The PDK used here is IHP SG13G2 with a modified .lib file: the timing, capacitance and power values were changed, while the .lef, .gds and wire RC files are unchanged. All results below are for the modified .lib, and differ from what the original PDK gives.

### config.mk
export PLATFORM = ihp-sg13g2
export DESIGN_NAME = monitor_slave_mc
export DESIGN_NICKNAME = d
export VERILOG_FILES = /design/src/rtl/monitor_pkg.sv /design/src/rtl/la_ring_buffer.sv /design/src/rtl/monitor_slave_mc.sv
export SDC_FILE = /design/constraint.sdc
export NUM_CORES = 2
export LEC_CHECK = 0
export ABC_CLOCK_PERIOD_IN_PS = 2300
export BUFFER_PORTS_ARGS = -buffer_cell sg13g2_buf_2
export CAP_MARGIN = 25
export CORE_UTILIZATION = 51
export CTS_BUF_LIST = sg13g2_buf_16
export CTS_CLUSTER_SIZE = 6
export DETAILED_ROUTE_END_ITERATION = 12
export LIB_FILES = /design/modified/sg13g2_stdcell_typ_1p20V_25C.lib
export PLACE_DENSITY = 0.7
export SYNTH_ARGS = -nofsm -noshare
export SYNTH_HDL_FRONTEND = slang
export SYNTH_SLANG_ARGS = --single-unit
### constraint.sdc
create_clock -name CLK -period 2.3 [get_ports CLK]
set_clock_uncertainty 0.05 [all_clocks]
set_input_delay 0.23 -clock CLK [delete_from_list [all_inputs] [get_ports CLK]]
set_output_delay 0.23 -clock CLK [all_outputs]
set_load 0.02 [all_outputs]
### src/rtl/monitor_pkg.sv
// Shared constants and types for the multi-channel monitor card:
// address map offsets, STATUS/CTRL bit positions and the slave FSM states.
package monitor_pkg;

  localparam int REGION_BIT = 9;

  localparam logic [2:0] REG_STATUS = 3'd0;
  localparam logic [2:0] REG_C      = 3'd1;
  localparam logic [2:0] REG_D      = 3'd2;
  localparam logic [2:0] REG_CTRL   = 3'd3;
  localparam logic [2:0] REG_COUNT  = 3'd4;

  localparam int ST_FULL    = 0;
  localparam int ST_WRAPPED = 1;
  localparam int ST_FREEZE  = 2;
  localparam int ST_INIT    = 3;
  localparam int ST_STOPN   = 4;
  localparam int ST_ID_LSB  = 8;

  localparam int CTRL_MODE   = 0;
  localparam int CTRL_CLEAR  = 1;
  localparam int CTRL_FREEZE = 2;

  typedef enum logic [1:0] {
    S_IDLE = 2'd0,
    S_ADDR = 2'd1,
    S_ACK  = 2'd2
  } slave_state_t;

  // Assembles the STATUS word from the live card flags.
  function automatic logic [31:0] packStatus(input logic [7:0] id,
                                             input logic stopN,
                                             input logic inInit,
                                             input logic freeze,
                                             input logic wrapped,
                                             input logic full);
    logic [31:0] status;
    status                     = '0;
    status[ST_ID_LSB +: 8]     = id;
    status[ST_STOPN]           = stopN;
    status[ST_INIT]            = inInit;
    status[ST_FREEZE]          = freeze;
    status[ST_WRAPPED]         = wrapped;
    status[ST_FULL]            = full;
    return status;
  endfunction

endpackage

### src/rtl/la_ring_buffer.sv
// Per-channel capture RAM with shared write pointer, saturating count and wrap flag.
// The read port is synchronous and returns entries oldest-first.
module la_ring_buffer #(
  parameter int DATA_W = 32,
  parameter int DEPTH  = 32,
  parameter int NUM_CH = 2
) (
  input  logic                       i_clk,
  input  logic                       i_reset,
  input  logic                       i_cap,
  input  logic                       i_clear,
  input  logic                       i_mode,
  input  logic [NUM_CH*DATA_W-1:0]   i_din,
  input  logic                       i_rd_en,
  input  logic [2:0]                 i_rd_ch,
  input  logic [5:0]                 i_rd_idx,
  output logic [DATA_W-1:0]          o_rd_data,
  output logic [$clog2(DEPTH):0]     o_count,
  output logic                       o_wrapped,
  output logic                       o_full
);

  localparam int AW = $clog2(DEPTH);
  localparam int CW = AW + 1;

  logic [DATA_W-1:0] r_mem [NUM_CH][DEPTH];
  logic [DATA_W-1:0] r_rd_word [NUM_CH];
  logic [AW-1:0]     r_wr_ptr;
  logic [CW-1:0]     r_count;
  logic              r_wrapped;
  logic [2:0]        r_rd_ch;
  logic              r_rd_valid;

  logic [AW-1:0]     w_oldest;
  logic [AW-1:0]     w_phys;
  logic              w_rd_valid;

  assign o_full    = (r_count == CW'(DEPTH));
  assign o_count   = r_count;
  assign o_wrapped = r_wrapped;

  assign w_oldest   = r_wrapped ? r_wr_ptr : '0;
  assign w_phys     = w_oldest + i_rd_idx[AW-1:0];
  assign w_rd_valid = (int'(i_rd_idx) < int'(r_count)) && (int'(i_rd_ch) < NUM_CH);

  // Clear has priority over capture so a simultaneous sample is dropped.
  always_ff @(posedge i_clk) begin
    if (i_reset || i_clear) begin
      r_wr_ptr  <= '0;
      r_count   <= '0;
      r_wrapped <= 1'b0;
    end else if (i_cap) begin
      r_wr_ptr <= r_wr_ptr + AW'(1);
      if (!o_full) begin
        r_count <= r_count + CW'(1);
      end
      if (!i_mode && (r_wr_ptr == AW'(DEPTH - 1))) begin
        r_wrapped <= 1'b1;
      end
    end
  end

  // Each channel RAM has one write and one read port; reads see pre-write data.
  always_ff @(posedge i_clk) begin
    if (i_cap && !i_clear) begin
      for (int k = 0; k < NUM_CH; k++) begin
        r_mem[k][r_wr_ptr] <= i_din[k*DATA_W +: DATA_W];
      end
    end
    if (i_rd_en) begin
      for (int k = 0; k < NUM_CH; k++) begin
        r_rd_word[k] <= r_mem[k][w_phys];
      end
    end
  end

  always_ff @(posedge i_clk) begin
    if (i_reset) begin
      r_rd_ch    <= '0;
      r_rd_valid <= 1'b0;
    end else if (i_rd_en) begin
      r_rd_ch    <= i_rd_ch;
      r_rd_valid <= w_rd_valid;
    end
  end

  always_comb begin
    o_rd_data = '0;
    for (int k = 0; k < NUM_CH; k++) begin
      if (r_rd_valid && (r_rd_ch == 3'(k))) begin
        o_rd_data = r_rd_word[k];
      end
    end
  end

endmodule

### src/rtl/monitor_slave_mc.sv
// Multi-channel monitor card: capture gating, CTRL register and the
// CARD_SEL/SACK_N slave FSM serving buffer and register reads.
module monitor_slave_mc
  import monitor_pkg::*;
#(
  parameter int          DATA_W  = 32,
  parameter int          DEPTH   = 32,
  parameter int          NUM_CH  = 2,
  parameter logic [7:0]  CARD_ID = 8'h4C
) (
  input  logic                      CLK,
  input  logic                      RESET,
  input  logic                      CARD_SEL,
  input  logic [9:0]                AI,
  input  logic                      WR_IN_N,
  input  logic [31:0]               C_IN,
  input  logic [31:0]               D_IN,
  input  logic [31:0]               C_DATA,
  input  logic                      step_en,
  input  logic                      in_init,
  input  logic                      stop_n,
  input  logic [NUM_CH*DATA_W-1:0]  DIN,
  output logic                      SACK_N,
  output logic [31:0]               SDO,
  output logic [4:0]                REG_ADDR
);

  localparam int CW = $clog2(DEPTH) + 1;

  slave_state_t      r_state;
  logic              r_region;
  logic              r_wr;
  logic [2:0]        r_reg_sel;
  logic [2:0]        r_wdata;
  logic              r_mode;
  logic              r_freeze;

  logic [CW-1:0]     w_count;
  logic              w_full;
  logic              w_wrapped;
  logic              w_cap;
  logic              w_ctrl_wr;
  logic              w_clear;
  logic              w_rd_en;
  logic [DATA_W-1:0] w_buf_data;
  logic [31:0]       w_rd_data;
  logic              w_unused_cdata;

  assign REG_ADDR       = AI[4:0];
  assign w_unused_cdata = ^C_DATA[31:3];

  assign w_cap     = step_en & ~in_init & stop_n & ~r_freeze & ~(r_mode & w_full);
  assign w_ctrl_wr = (r_state == S_ADDR) && r_wr && r_region && (r_reg_sel == REG_CTRL);
  assign w_clear   = w_ctrl_wr && r_wdata[CTRL_CLEAR];
  assign w_rd_en   = (r_state == S_IDLE) && CARD_SEL;

  la_ring_buffer #(
    .DATA_W (DATA_W),
    .DEPTH  (DEPTH),
    .NUM_CH (NUM_CH)
  ) u_ring (
    .i_clk     (CLK),
    .i_reset   (RESET),
    .i_cap     (w_cap),
    .i_clear   (w_clear),
    .i_mode    (r_mode),
    .i_din     (DIN),
    .i_rd_en   (w_rd_en),
    .i_rd_ch   (AI[8:6]),
    .i_rd_idx  (AI[5:0]),
    .o_rd_data (w_buf_data),
    .o_count   (w_count),
    .o_wrapped (w_wrapped),
    .o_full    (w_full)
  );

  // Mode/freeze change on the ADDR->ACK edge, so a capture on that edge still uses the old values.
  always_ff @(posedge CLK) begin
    if (RESET) begin
      r_mode   <= 1'b0;
      r_freeze <= 1'b0;
    end else if (w_ctrl_wr) begin
      r_mode   <= r_wdata[CTRL_MODE];
      r_freeze <= r_wdata[CTRL_FREEZE];
    end
  end

  always_comb begin
    w_rd_data = '0;
    if (!r_wr) begin
      if (!r_region) begin
        w_rd_data = 32'(w_buf_data);
      end else begin
        case (r_reg_sel)
          REG_STATUS: w_rd_data = packStatus(CARD_ID, stop_n, in_init, r_freeze, w_wrapped, w_full);
          REG_C:      w_rd_data = C_IN;
          REG_D:      w_rd_data = D_IN;
          REG_CTRL:   w_rd_data = {29'b0, r_freeze, 1'b0, r_mode};
          REG_COUNT:  w_rd_data = {25'b0, 7'(w_count)};
          default:    w_rd_data = '0;
        endcase
      end
    end
  end

  always_ff @(posedge CLK) begin
    if (RESET) begin
      r_state   <= S_IDLE;
      SACK_N    <= 1'b1;
      SDO       <= '0;
      r_region  <= 1'b0;
      r_wr      <= 1'b0;
      r_reg_sel <= '0;
      r_wdata   <= '0;
    end else begin
      case (r_state)
        S_IDLE: begin
          if (CARD_SEL) begin
            r_region  <= AI[REGION_BIT];
            r_reg_sel <= AI[2:0];
            r_wr      <= ~WR_IN_N;
            r_wdata   <= C_DATA[2:0];
            r_state   <= S_ADDR;
          end
        end
        S_ADDR: begin
          SDO     <= w_rd_data;
          SACK_N  <= 1'b0;
          r_state <= S_ACK;
        end
        S_ACK: begin
          if (!CARD_SEL) begin
            SACK_N  <= 1'b1;
            SDO     <= '0;
            r_state <= S_IDLE;
          end
        end
        default: r_state <= S_IDLE;
      endcase
    end
  end

endmodule

### ihp-sg13g2_excerpts/config.mk
# Excerpt of ihp-sg13g2/config.mk
# The design's config.mk overrides what is set with ?=.
export DONT_USE_CELLS += \
sg13g2_lgcp_1 \
sg13g2_sighold \
sg13g2_slgcp_1 \
sg13g2_dfrbp_2
export MIN_ROUTING_LAYER    ?= Metal2
export MAX_ROUTING_LAYER    ?= Metal5
### ihp-sg13g2_excerpts/tech.lef
# Excerpt of ihp-sg13g2/lef/sg13g2_tech.lef
LAYER Metal1
  TYPE ROUTING ;
  DIRECTION HORIZONTAL ;
  PITCH 0.42 ;
  WIDTH 0.16 ;
END Metal1
LAYER Metal2
  TYPE ROUTING ;
  DIRECTION VERTICAL ;
  PITCH 0.48 ;
  WIDTH 0.20 ;
END Metal2
LAYER Metal3
  TYPE ROUTING ;
  DIRECTION HORIZONTAL ;
  PITCH 0.42 ;
  WIDTH 0.20 ;
END Metal3
LAYER Metal4
  TYPE ROUTING ;
  DIRECTION VERTICAL ;
  PITCH 0.48 ;
  WIDTH 0.20 ;
END Metal4
LAYER Metal5
  TYPE ROUTING ;
  DIRECTION HORIZONTAL ;
  PITCH 0.42 ;
  WIDTH 0.20 ;
END Metal5
# Excerpt of ihp-sg13g2/lef/sg13g2_stdcell.lef
SITE CoreSite
  CLASS CORE ;
  SIZE 0.48 BY 3.78 ;
END CoreSite
### ihp-sg13g2_excerpts/setRC.tcl
# Excerpt of ihp-sg13g2/setRC.tcl
# Resistance in kohm and capacitance in pF, per um of wire. Final timing uses extracted values instead.
set_layer_rc -layer Metal2 -resistance 2.53519E-03 -capacitance 1.69121E-04
set_layer_rc -layer Metal3 -resistance 1.54329E-03 -capacitance 1.82832E-04
set_layer_rc -layer Metal4 -resistance 6.31424E-04 -capacitance 1.66454E-04
set_layer_rc -layer Metal5 -resistance 6.84051E-04 -capacitance 8.57431E-05
set_wire_rc -signal -resistance 2.07259E-03 -capacitance 1.73072E-04
set_wire_rc -clock -resistance 2.48603E-03 -capacitance 1.44812E-04
### ihp-sg13g2_excerpts/modified/cells.lib
/* Modified .lib (not the original IHP SG13G2 values) */
/* Excerpt of the modified library that the flow read. It holds, for a selection of cell families,
   the type with the most instances after synthesis. It also covers part of the worst setup path
   after layout. Some of that path's arcs have their delay table, with only the index points near
   the path's slews and loads. Of an arc's conditions, only those that set its delay on the path are
   kept. The other tables are samples, cut to their first index points. Other cells, attributes and
   tables are omitted. */
/* /design/modified/sg13g2_stdcell_typ_1p20V_25C.lib (modified) */
library (sg13g2_stdcell_typ_1p20V_25C) {
  delay_model : table_lookup;
  capacitive_load_unit (1,pf);
  leakage_power_unit : "1pW";
  time_unit : "1ns";
  voltage_unit : "1V";
  nom_voltage : 1.2;
  power_lut_template (POWER_7x7ds1) {
    variable_1 : input_transition_time;
    variable_2 : total_output_net_capacitance;
  }
  lu_table_template (TIMING_DELAY_7x7ds1) {
    variable_1 : input_net_transition;
    variable_2 : total_output_net_capacitance;
  }
  power_lut_template (passive_POWER_7x1ds1) {
    variable_1 : input_transition_time;
  }
  cell (sg13g2_a22oi_1) {
    area : 10.8486;
    cell_leakage_power : 90.2623;
    pin (Y) {
      direction : "output";
      function : "!((A1*A2)+(B1*B2))";
      max_capacitance : 0.3;
      timing () {
        related_pin : "A1";
        timing_sense : negative_unate;
        timing_type : combinational;
        cell_rise (TIMING_DELAY_7x7ds1) {
          index_1 ("0.0186, 0.0966, 0.174");
          index_2 ("0.001, 0.0234");
          values ( \
            "0.05029, 0.172562", \
            "0.076286, 0.203536", \
            "0.091745, 0.229318" \
          );
        }
      }
    }
    pin (A1) {
      direction : "input";
      capacitance : 0.00220356;
    }
    pin (A2) {
      direction : "input";
      capacitance : 0.00219794;
    }
    pin (B1) {
      direction : "input";
      capacitance : 0.00215689;
    }
    pin (B2) {
      direction : "input";
      capacitance : 0.00214093;
    }
  }
  cell (sg13g2_and2_1) {
    area : 9.072;
    cell_leakage_power : 70.1811;
    pin (X) {
      direction : "output";
      function : "(A*B)";
      max_capacitance : 0.3;
    }
    pin (A) {
      direction : "input";
      capacitance : 0.00236458;
    }
    pin (B) {
      direction : "input";
      capacitance : 0.00235859;
    }
  }
  cell (sg13g2_and2_2) {
    area : 10.8864;
    pin (X) {
      direction : "output";
      function : "(A*B)";
      max_capacitance : 0.6;
      timing () {
        related_pin : "A";
        timing_sense : positive_unate;
        timing_type : combinational;
        cell_fall (TIMING_DELAY_7x7ds1) {
          index_1 ("0.0186, 0.0966, 0.174");
          index_2 ("0.001, 0.0468");
          values ( \
            "0.101094, 0.194004", \
            "0.156414, 0.250854", \
            "0.194368, 0.29177" \
          );
        }
      }
    }
    pin (A) {
      direction : "input";
      capacitance : 0.00236094;
    }
    pin (B) {
      direction : "input";
      capacitance : 0.00237449;
    }
  }
  cell (sg13g2_buf_1) {
    area : 7.2576;
    cell_leakage_power : 62.8807;
    pin (X) {
      direction : "output";
      function : "A";
      max_capacitance : 0.3;
      timing () {
        related_pin : "A";
        timing_sense : positive_unate;
        timing_type : combinational;
        cell_rise (TIMING_DELAY_7x7ds1) {
          index_1 ("0.0186, 0.0966, 0.174, 0.3294");
          index_2 ("0.001, 0.0234, 0.039, 0.0648, 0.108");
          values ( \
            "0.0397607, 0.092252, 0.127113, 0.184655, 0.280775", \
            "0.0663794, 0.119382, 0.1543, 0.211752, 0.308019", \
            "0.0830304, 0.136623, 0.171474, 0.229023, 0.325162", \
            "0.106326, 0.162163, 0.196949, 0.254238, 0.350263" \
          );
        }
      }
      internal_power () {
        related_pin : "A";
        rise_power (POWER_7x7ds1) {
          index_1 ("0.0186, 0.0966");
          index_2 ("0.001, 0.0234");
          values ( \
            "0.00942879, 0.0101053", \
            "0.00898103, 0.00953553" \
          );
        }
      }
    }
    pin (A) {
      direction : "input";
      capacitance : 0.00162964;
    }
  }
  cell (sg13g2_dfrbpq_1) {
    area : 48.9888;
    cell_leakage_power : 326.73;
    pin (Q) {
      direction : "output";
      function : "IQ";
      max_capacitance : 0.3;
      timing () {
        related_pin : "CLK";
        timing_sense : non_unate;
        timing_type : rising_edge;
        cell_rise (TIMING_DELAY_7x7ds1) {
          index_1 ("0.0186, 0.0966");
          index_2 ("0.001, 0.0234");
          values ( \
            "0.153186, 0.217125", \
            "0.190005, 0.254508" \
          );
        }
      }
    }
    pin (CLK) {
      direction : "input";
      capacitance : 0.0025758;
      internal_power () {
        rise_power (passive_POWER_7x1ds1) {
          index_1 ("0.0186, 0.0966, 0.174");
          values ( \
            "0.0149132, 0.0143917, 0.0144273" \
          );
        }
      }
    }
    pin (D) {
      direction : "input";
      capacitance : 0.00132025;
    }
    pin (RESET_B) {
      direction : "input";
      capacitance : 0.00473059;
    }
    ff (IQ,IQN) {
      clear : "RESET_B'";
      clocked_on : "CLK";
      next_state : "D";
    }
  }
  cell (sg13g2_inv_1) {
    area : 5.4432;
    cell_leakage_power : 27.7214;
    pin (Y) {
      direction : "output";
      function : "!(A)";
      max_capacitance : 0.3;
      timing () {
        related_pin : "A";
        timing_sense : negative_unate;
        timing_type : combinational;
        cell_rise (TIMING_DELAY_7x7ds1) {
          index_1 ("0.0186, 0.0966");
          index_2 ("0.001, 0.0234, 0.039");
          values ( \
            "0.0238551, 0.0984804, 0.148639", \
            "0.0462067, 0.14776, 0.199917" \
          );
        }
      }
    }
    pin (A) {
      direction : "input";
      capacitance : 0.00272408;
    }
  }
  cell (sg13g2_mux2_1) {
    area : 18.144;
    cell_leakage_power : 110.853;
    pin (X) {
      direction : "output";
      function : "(!S*A0)+(S*A1)";
      max_capacitance : 0.3;
      timing () {
        related_pin : "S";
        timing_sense : negative_unate;
        timing_type : combinational;
        when : "(A0 * !A1)";
        cell_fall (TIMING_DELAY_7x7ds1) {
          index_1 ("0.0186, 0.0966, 0.174");
          index_2 ("0.001, 0.0234");
          values ( \
            "0.191278, 0.282464", \
            "0.237349, 0.328436", \
            "0.266707, 0.357631" \
          );
        }
      }
      internal_power () {
        related_pin : "S";
        rise_power (POWER_7x7ds1) {
          index_1 ("0.0186, 0.0966, 0.174");
          index_2 ("0.001, 0.0234");
          values ( \
            "0.0155213, 0.0161721", \
            "0.0153651, 0.0159829", \
            "0.0153117, 0.0158085" \
          );
        }
      }
    }
    pin (A0) {
      direction : "input";
      capacitance : 0.00191858;
    }
    pin (A1) {
      direction : "input";
      capacitance : 0.00199038;
    }
    pin (S) {
      direction : "input";
      capacitance : 0.00348471;
    }
  }
  cell (sg13g2_nand2_1) {
    area : 7.2576;
    cell_leakage_power : 47.9349;
    pin (Y) {
      direction : "output";
      function : "!(A*B)";
      max_capacitance : 0.3;
    }
    pin (A) {
      direction : "input";
      capacitance : 0.00277049;
    }
    pin (B) {
      direction : "input";
      capacitance : 0.002859;
    }
  }
  cell (sg13g2_nand2_2) {
    area : 10.8864;
    pin (Y) {
      direction : "output";
      function : "!(A*B)";
      max_capacitance : 0.6;
      timing () {
        related_pin : "B";
        timing_sense : negative_unate;
        timing_type : combinational;
        cell_fall (TIMING_DELAY_7x7ds1) {
          index_1 ("0.0186, 0.0966");
          index_2 ("0.001, 0.0468");
          values ( \
            "0.0355522, 0.141176", \
            "0.0607968, 0.180362" \
          );
        }
      }
    }
    pin (A) {
      direction : "input";
      capacitance : 0.00536796;
    }
    pin (B) {
      direction : "input";
      capacitance : 0.0054846;
    }
  }
  cell (sg13g2_nor2_1) {
    area : 7.2576;
    cell_leakage_power : 37.3156;
    pin (Y) {
      direction : "output";
      function : "!(A+B)";
      max_capacitance : 0.3;
    }
    pin (A) {
      direction : "input";
      capacitance : 0.00294946;
    }
    pin (B) {
      direction : "input";
      capacitance : 0.00283149;
    }
  }
  cell (sg13g2_nor3_2) {
    area : 16.3296;
    pin (Y) {
      direction : "output";
      function : "!(A+B+C)";
      max_capacitance : 0.6;
      timing () {
        related_pin : "A";
        timing_sense : negative_unate;
        timing_type : combinational;
        cell_rise (TIMING_DELAY_7x7ds1) {
          index_1 ("0.0186, 0.0966");
          index_2 ("0.001, 0.0468");
          values ( \
            "0.0740096, 0.290984", \
            "0.100584, 0.319983" \
          );
        }
      }
    }
    pin (A) {
      direction : "input";
      capacitance : 0.0055869;
    }
    pin (B) {
      direction : "input";
      capacitance : 0.00557925;
    }
    pin (C) {
      direction : "input";
      capacitance : 0.00540469;
    }
  }
  cell (sg13g2_o21ai_1) {
    area : 9.072;
    cell_leakage_power : 65.8528;
    pin (Y) {
      direction : "output";
      function : "!((A1+A2)*B1)";
      max_capacitance : 0.3;
      timing () {
        related_pin : "A1";
        timing_sense : negative_unate;
        timing_type : combinational;
        cell_rise (TIMING_DELAY_7x7ds1) {
          index_1 ("0.0186, 0.0966");
          index_2 ("0.001, 0.0234, 0.039");
          values ( \
            "0.0728572, 0.243753, 0.360773", \
            "0.10393, 0.279075, 0.396402" \
          );
        }
      }
    }
    pin (A1) {
      direction : "input";
      capacitance : 0.0028321;
    }
    pin (A2) {
      direction : "input";
      capacitance : 0.0028061;
    }
    pin (B1) {
      direction : "input";
      capacitance : 0.00269609;
    }
  }
  cell (sg13g2_or4_1) {
    area : 14.5152;
    cell_leakage_power : 62.0545;
    pin (X) {
      direction : "output";
      function : "(A+B+C+D)";
      max_capacitance : 0.3;
      timing () {
        related_pin : "A";
        timing_sense : positive_unate;
        timing_type : combinational;
        cell_rise (TIMING_DELAY_7x7ds1) {
          index_1 ("0.0186, 0.0966");
          index_2 ("0.001, 0.0234");
          values ( \
            "0.062146, 0.126216", \
            "0.10178, 0.165709" \
          );
        }
      }
    }
    pin (A) {
      direction : "input";
      capacitance : 0.00191501;
    }
    pin (B) {
      direction : "input";
      capacitance : 0.00184789;
    }
    pin (C) {
      direction : "input";
      capacitance : 0.00182365;
    }
    pin (D) {
      direction : "input";
      capacitance : 0.00176289;
    }
  }
  cell (sg13g2_tiehi) {
    area : 7.2576;
    cell_leakage_power : 38.9043;
    pin (L_HI) {
      direction : "output";
      function : "1";
    }
  }
  cell (sg13g2_xnor2_1) {
    area : 14.5152;
    cell_leakage_power : 132.442;
    pin (Y) {
      direction : "output";
      function : "!(A^B)";
      max_capacitance : 0.3;
      timing () {
        related_pin : "A";
        timing_sense : non_unate;
        timing_type : combinational;
        cell_rise (TIMING_DELAY_7x7ds1) {
          index_1 ("0.0186, 0.0966");
          index_2 ("0.001, 0.0234, 0.039");
          values ( \
            "0.0712589, 0.244204, 0.362015", \
            "0.107339, 0.286344, 0.404631" \
          );
        }
      }
    }
    pin (A) {
      direction : "input";
      capacitance : 0.00432878;
    }
    pin (B) {
      direction : "input";
      capacitance : 0.003918;
    }
  }
}
(results with the modified .lib)
[The excerpt's cells in the synthesized netlist]
Cells by type
  mux2_1: count 2244, area of all instances 40715.1 um^2
  dfrbpq_1: count 2173, area of all instances 106452.7 um^2
  buf_1: count 331, area of all instances 2402.3 um^2
  a22oi_1: count 154, area of all instances 1670.7 um^2
  nand2_1: count 134, area of all instances 972.5 um^2
  nor2_1: count 62, area of all instances 450.0 um^2
  o21ai_1: count 20, area of all instances 181.4 um^2
  inv_1: count 17, area of all instances 92.5 um^2
  xnor2_1: count 8, area of all instances 116.1 um^2
  and2_1: count 4, area of all instances 36.3 um^2
  nor3_2: count 2, area of all instances 32.7 um^2
  or4_1: count 2, area of all instances 29.0 um^2
  nand2_2: count 1, area of all instances 10.9 um^2
  tiehi: count 1, area of all instances 7.3 um^2
  types not in the excerpt (24): count 1269, area of all instances 35442.5 um^2
  total: count 6422, area of all instances 188611.9 um^2

[Worst setup path after layout, arc by arc]
With extracted wires. A load is pins plus wire; the timer also models wire resistance, so a delay can differ from the table's value at that load.
Start of the path
  path kind: reg2reg
  clock arrival at the launching flip-flop: 0.3309 ns
Arc by arc
  dfrbpq_1: timing arc CLK to Q, edge in and out rise to rise, input wire delay 0.0000 ns, input transition 0.0167 ns, output load 0.0187 pF, arc delay 0.2027 ns
  nor2b_2: timing arc B_N to Y, edge in and out rise to rise, input wire delay 0.0003 ns, input transition 0.0820 ns, output load 0.0265 pF, arc delay 0.1957 ns
  nand3_1: timing arc C to Y, edge in and out rise to fall, input wire delay 0.0006 ns, input transition 0.1324 ns, output load 0.0061 pF, arc delay 0.1310 ns
  nor3_2: timing arc A to Y, edge in and out fall to rise, input wire delay 0.0000 ns, input transition 0.0940 ns, output load 0.0030 pF, arc delay 0.1094 ns
  buf_2: timing arc A to X, edge in and out rise to rise, input wire delay 0.0000 ns, input transition 0.0742 ns, output load 0.0249 pF, arc delay 0.0955 ns
  nand2_2: timing arc B to Y, edge in and out rise to fall, input wire delay 0.0008 ns, input transition 0.0492 ns, output load 0.0105 pF, arc delay 0.0684 ns
  and2_2: timing arc A to X, edge in and out fall to fall, input wire delay 0.0001 ns, input transition 0.0598 ns, output load 0.0271 pF, arc delay 0.1833 ns
  nand3_1: timing arc C to Y, edge in and out fall to rise, input wire delay 0.0008 ns, input transition 0.0826 ns, output load 0.0049 pF, arc delay 0.0736 ns
  buf_1: timing arc A to X, edge in and out rise to rise, input wire delay 0.0000 ns, input transition 0.0538 ns, output load 0.0523 pF, arc delay 0.1680 ns
  nand2b_2: timing arc A_N to Y, edge in and out rise to rise, input wire delay 0.0005 ns, input transition 0.1740 ns, output load 0.0323 pF, arc delay 0.1925 ns
  buf_1: timing arc A to X, edge in and out rise to rise, input wire delay 0.0007 ns, input transition 0.0934 ns, output load 0.0309 pF, arc delay 0.1345 ns
  buf_2: timing arc A to X, edge in and out rise to rise, input wire delay 0.0014 ns, input transition 0.1057 ns, output load 0.0604 pF, arc delay 0.1484 ns
  buf_1: timing arc A to X, edge in and out rise to rise, input wire delay 0.0003 ns, input transition 0.1034 ns, output load 0.0175 pF, arc delay 0.1068 ns
  mux2_1: timing arc S to X, edge in and out rise to fall, input wire delay 0.0001 ns, input transition 0.0639 ns, output load 0.0054 pF, arc delay 0.2357 ns
End of the path
  arrival: 2.3820 ns
  data required time: 2.4506 ns
  slack: 0.0687 ns

(results with the modified .lib)
==> reports/metrics.cfg <==
[status]
violations=max-fanout violations
outcome=finished with violations

[final_layout]
finalInstanceArea_mm2=0.224
final_cell_count_no_fill=9690
nets=9844
seq_area_mm2=0.106
finish.utilization=0.610
area_growth_pct=18.8
multi_input_area_mm2=0.0684
nFillCells=16600
drive_above_1_share=0.116

[yosys]
synth_top_area_share=0.564
synth.area.mux_share=0.332
ys_types=38
synth-compound-area-share=0.0134
yosysMostFrequentCell=mux2_1
synth_common_cells=mux2_1, dfrbpq_1, mux4_1
ys_top_cells_by_area=dfrbpq_1, mux2_1, mux4_1
synth-seq-cells=2173
ys_warn_count=1
synth_xor_area_frac=0.00115
synth_comb_area_leader=multiplexers
synth_top_cell_by_area=dfrbpq_1
yosys.area_share.simple=0.0159
yosysSeqAreaShare=0.564
synth_ff_type=dfrbpq_1
syn_area_mm2=0.189
avgSynthCellArea_um2=29.4
syn-instance-count=6422

[routing]
antenna_left=0
vias=59900
wire_per_inst_um=40.2
dr.first_iter.drc_count=3022
drc=0
vias_per_cell=6.18
dr.pass1.iters=5
wirelength_um=389000

[cts]
h-tree-depth=6
clock_latency_ns=0.33
cts_tree=built
clockBufferDepth=4
numCtsBuffers=444
path_clk_slew_ns=0.02
clkSinkCount=2173
clockRootBuffer=buf_16

[floorplanning]
fp.dieH_um=643
die_x_um=643
start_util=0.513
nWellTaps=0
io_pins=215
fp-row-count=160
core_mm2=0.368
die-area_mm2=0.414

[setup_path]
cp_data_arrival_time_ns=2.38
worst-setup-path-type=reg2reg
reg2regPathDepth=13
cp-start-kind=register
crit_fanout=8
critPathCaptureType=register
required_ns=2.45

[sta]
period_minus_slack_ns=2.23
drv_slew=0
worst_slew_pin_slew_ns=0.832
setup_viol=0
min_period_over_period=0.970
drv_fanout=1
fmax_mhz=448
hold_viol_final=0
worst_hold_slack_ns=0.117
slew_headroom=0.668

[placement]
gp_congestion=0.472
placed_area_mm2=0.202
dp_cells=9141
hpwl_um=294000
io_buffers=185

[run]
maxCapViolations=0

[global_route]
grt_overflow=0
antenna_found_initial=17
grt_max_degree=17
gr-usage-all-layers=0.118
grt_pass1_vias=65200
grt_pass1_wl_um=558000

[hold_path]
holdPathStages=2
hp-class=in2reg

[power_and_ir_drop]
p_leak_uw=6.88
ir_worst_vdd_uv=10100
p_per_area_mw_per_mm2=603

-- per-stage QoR --
step           setup WS [ns]  total power [µW]  TNS (ns)
2_1_floorplan          0.526             74600         0
3_3_place_gp          -0.590             75500    -35.85
3_5_place_dp          -0.637             75500    -44.30
4_1_cts               0.0107            135000         0
5_1_grt             -0.00989            137000   -0.0266
6_report              0.0687            135000         0
-- report_power, final --
group          internal, µW  total (µW)  switching [µW]
clock network         48500       59800           11300
registers             70300       70600             218
logic                  3160        4800            1630
total                122000      135000           13100
-- layer usage --
metal   share of wire  up-vias  GRT usage  routed length [µm]
Metal5         0.0015        -   0.000528                 599
Metal4          0.027       22    0.00473               10400
Metal3           0.47      989      0.202              182000
Metal2           0.50    28500      0.269              196000
Metal1              -    30400          -                   -
-- worst paths after layout --
check                from                     to  slack, ns
max          r_reg_sel[0]  u_ring.r_mem[0][1792]       0.07
min               DIN[34]  u_ring.r_mem[0][1634]       0.12
max reg2reg  r_reg_sel[0]  u_ring.r_mem[0][1792]       0.07
min reg2reg        SDO[5]                 SDO[5]       0.23
-- critical path, cell delays in order, from the launching register on --
cell      delay, ns
dfrbpq_1       0.20
nor2b_2        0.20
nand3_1        0.13
nor3_2         0.11
buf_2          0.10
nand2_2        0.07
and2_2         0.18
nand3_1        0.07
buf_1          0.17
nand2b_2       0.19
buf_1          0.13
buf_2          0.15
buf_1          0.11
mux2_1         0.24
-- cells in the final DEF, fill, tap and decap left out, types with 3 or more instances in the layout --
master         synthesis  routed
nor2_1                62      62
a22oi_1              154     154
nand3_1               16      16
a21oi_1               65      65
dlygate4sd3_1          0      56
nor3_1                 9       8
xor2_1                 7       7
mux4_1               576     576
a221oi_1               5       5
xnor2_1                8       8
buf_1                331     752
inv_2                  3       3
buf_16               128     465
nor2b_1                8       8
tiehi                  1    2173
o21ai_1               20      20
inv_1                 17      18
nand2b_2               5       5
mux2_1              2244    2243
nand2_1              134     134
buf_8                117       3
dfrbpq_1            2173    2172
nor2_2                21      21
nor3_2                 2       3
nor4_2                 2       3
nand3b_1               4       4
buf_4                124      33
and2_1                 4       3
nand2b_1              75      75
buf_2                 94     577
-- timing repair --
item	in CTS	in global routing
hold buffers	51	5
hold endpoints to repair	128	15
setup buffers	12	12
endpoints found under the setup margin	220	882
pin swaps	2	3
resized for setup	19	54
-- logic make-up after synthesis --
group                     count (synthesis)
muxes                                  2820
buffers and inverters                   814
and+or+nand+nor                         354
other                                     1
AOI/OAI and AO/OA                       245
xor gates and xnor gates                 15
DFF                                    2173
-- state kept, by name (all words and copies together) (netlist names), 2 cells and up --
name	count
u_ring.r_rd_ch	3
r_state	2
r_reg_sel	3
u_ring.o_count	6
r_wdata	3
u_ring.r_rd_word	64
SDO	32
u_ring.r_mem	2048
u_ring.r_wr_ptr	5
-- layout make-up --
class,instances,share of cell area
tie,2173,0.0704
sequential,2173,0.475
timing repair buffer,1421,0.0543
inverter,20,0.000510
clock inverter,2,0.0000729
multi-input combinational,3434,0.305
clock buffer,465,0.0941
antenna,2,0.0000486
Power figures use the tool's default switching activity.
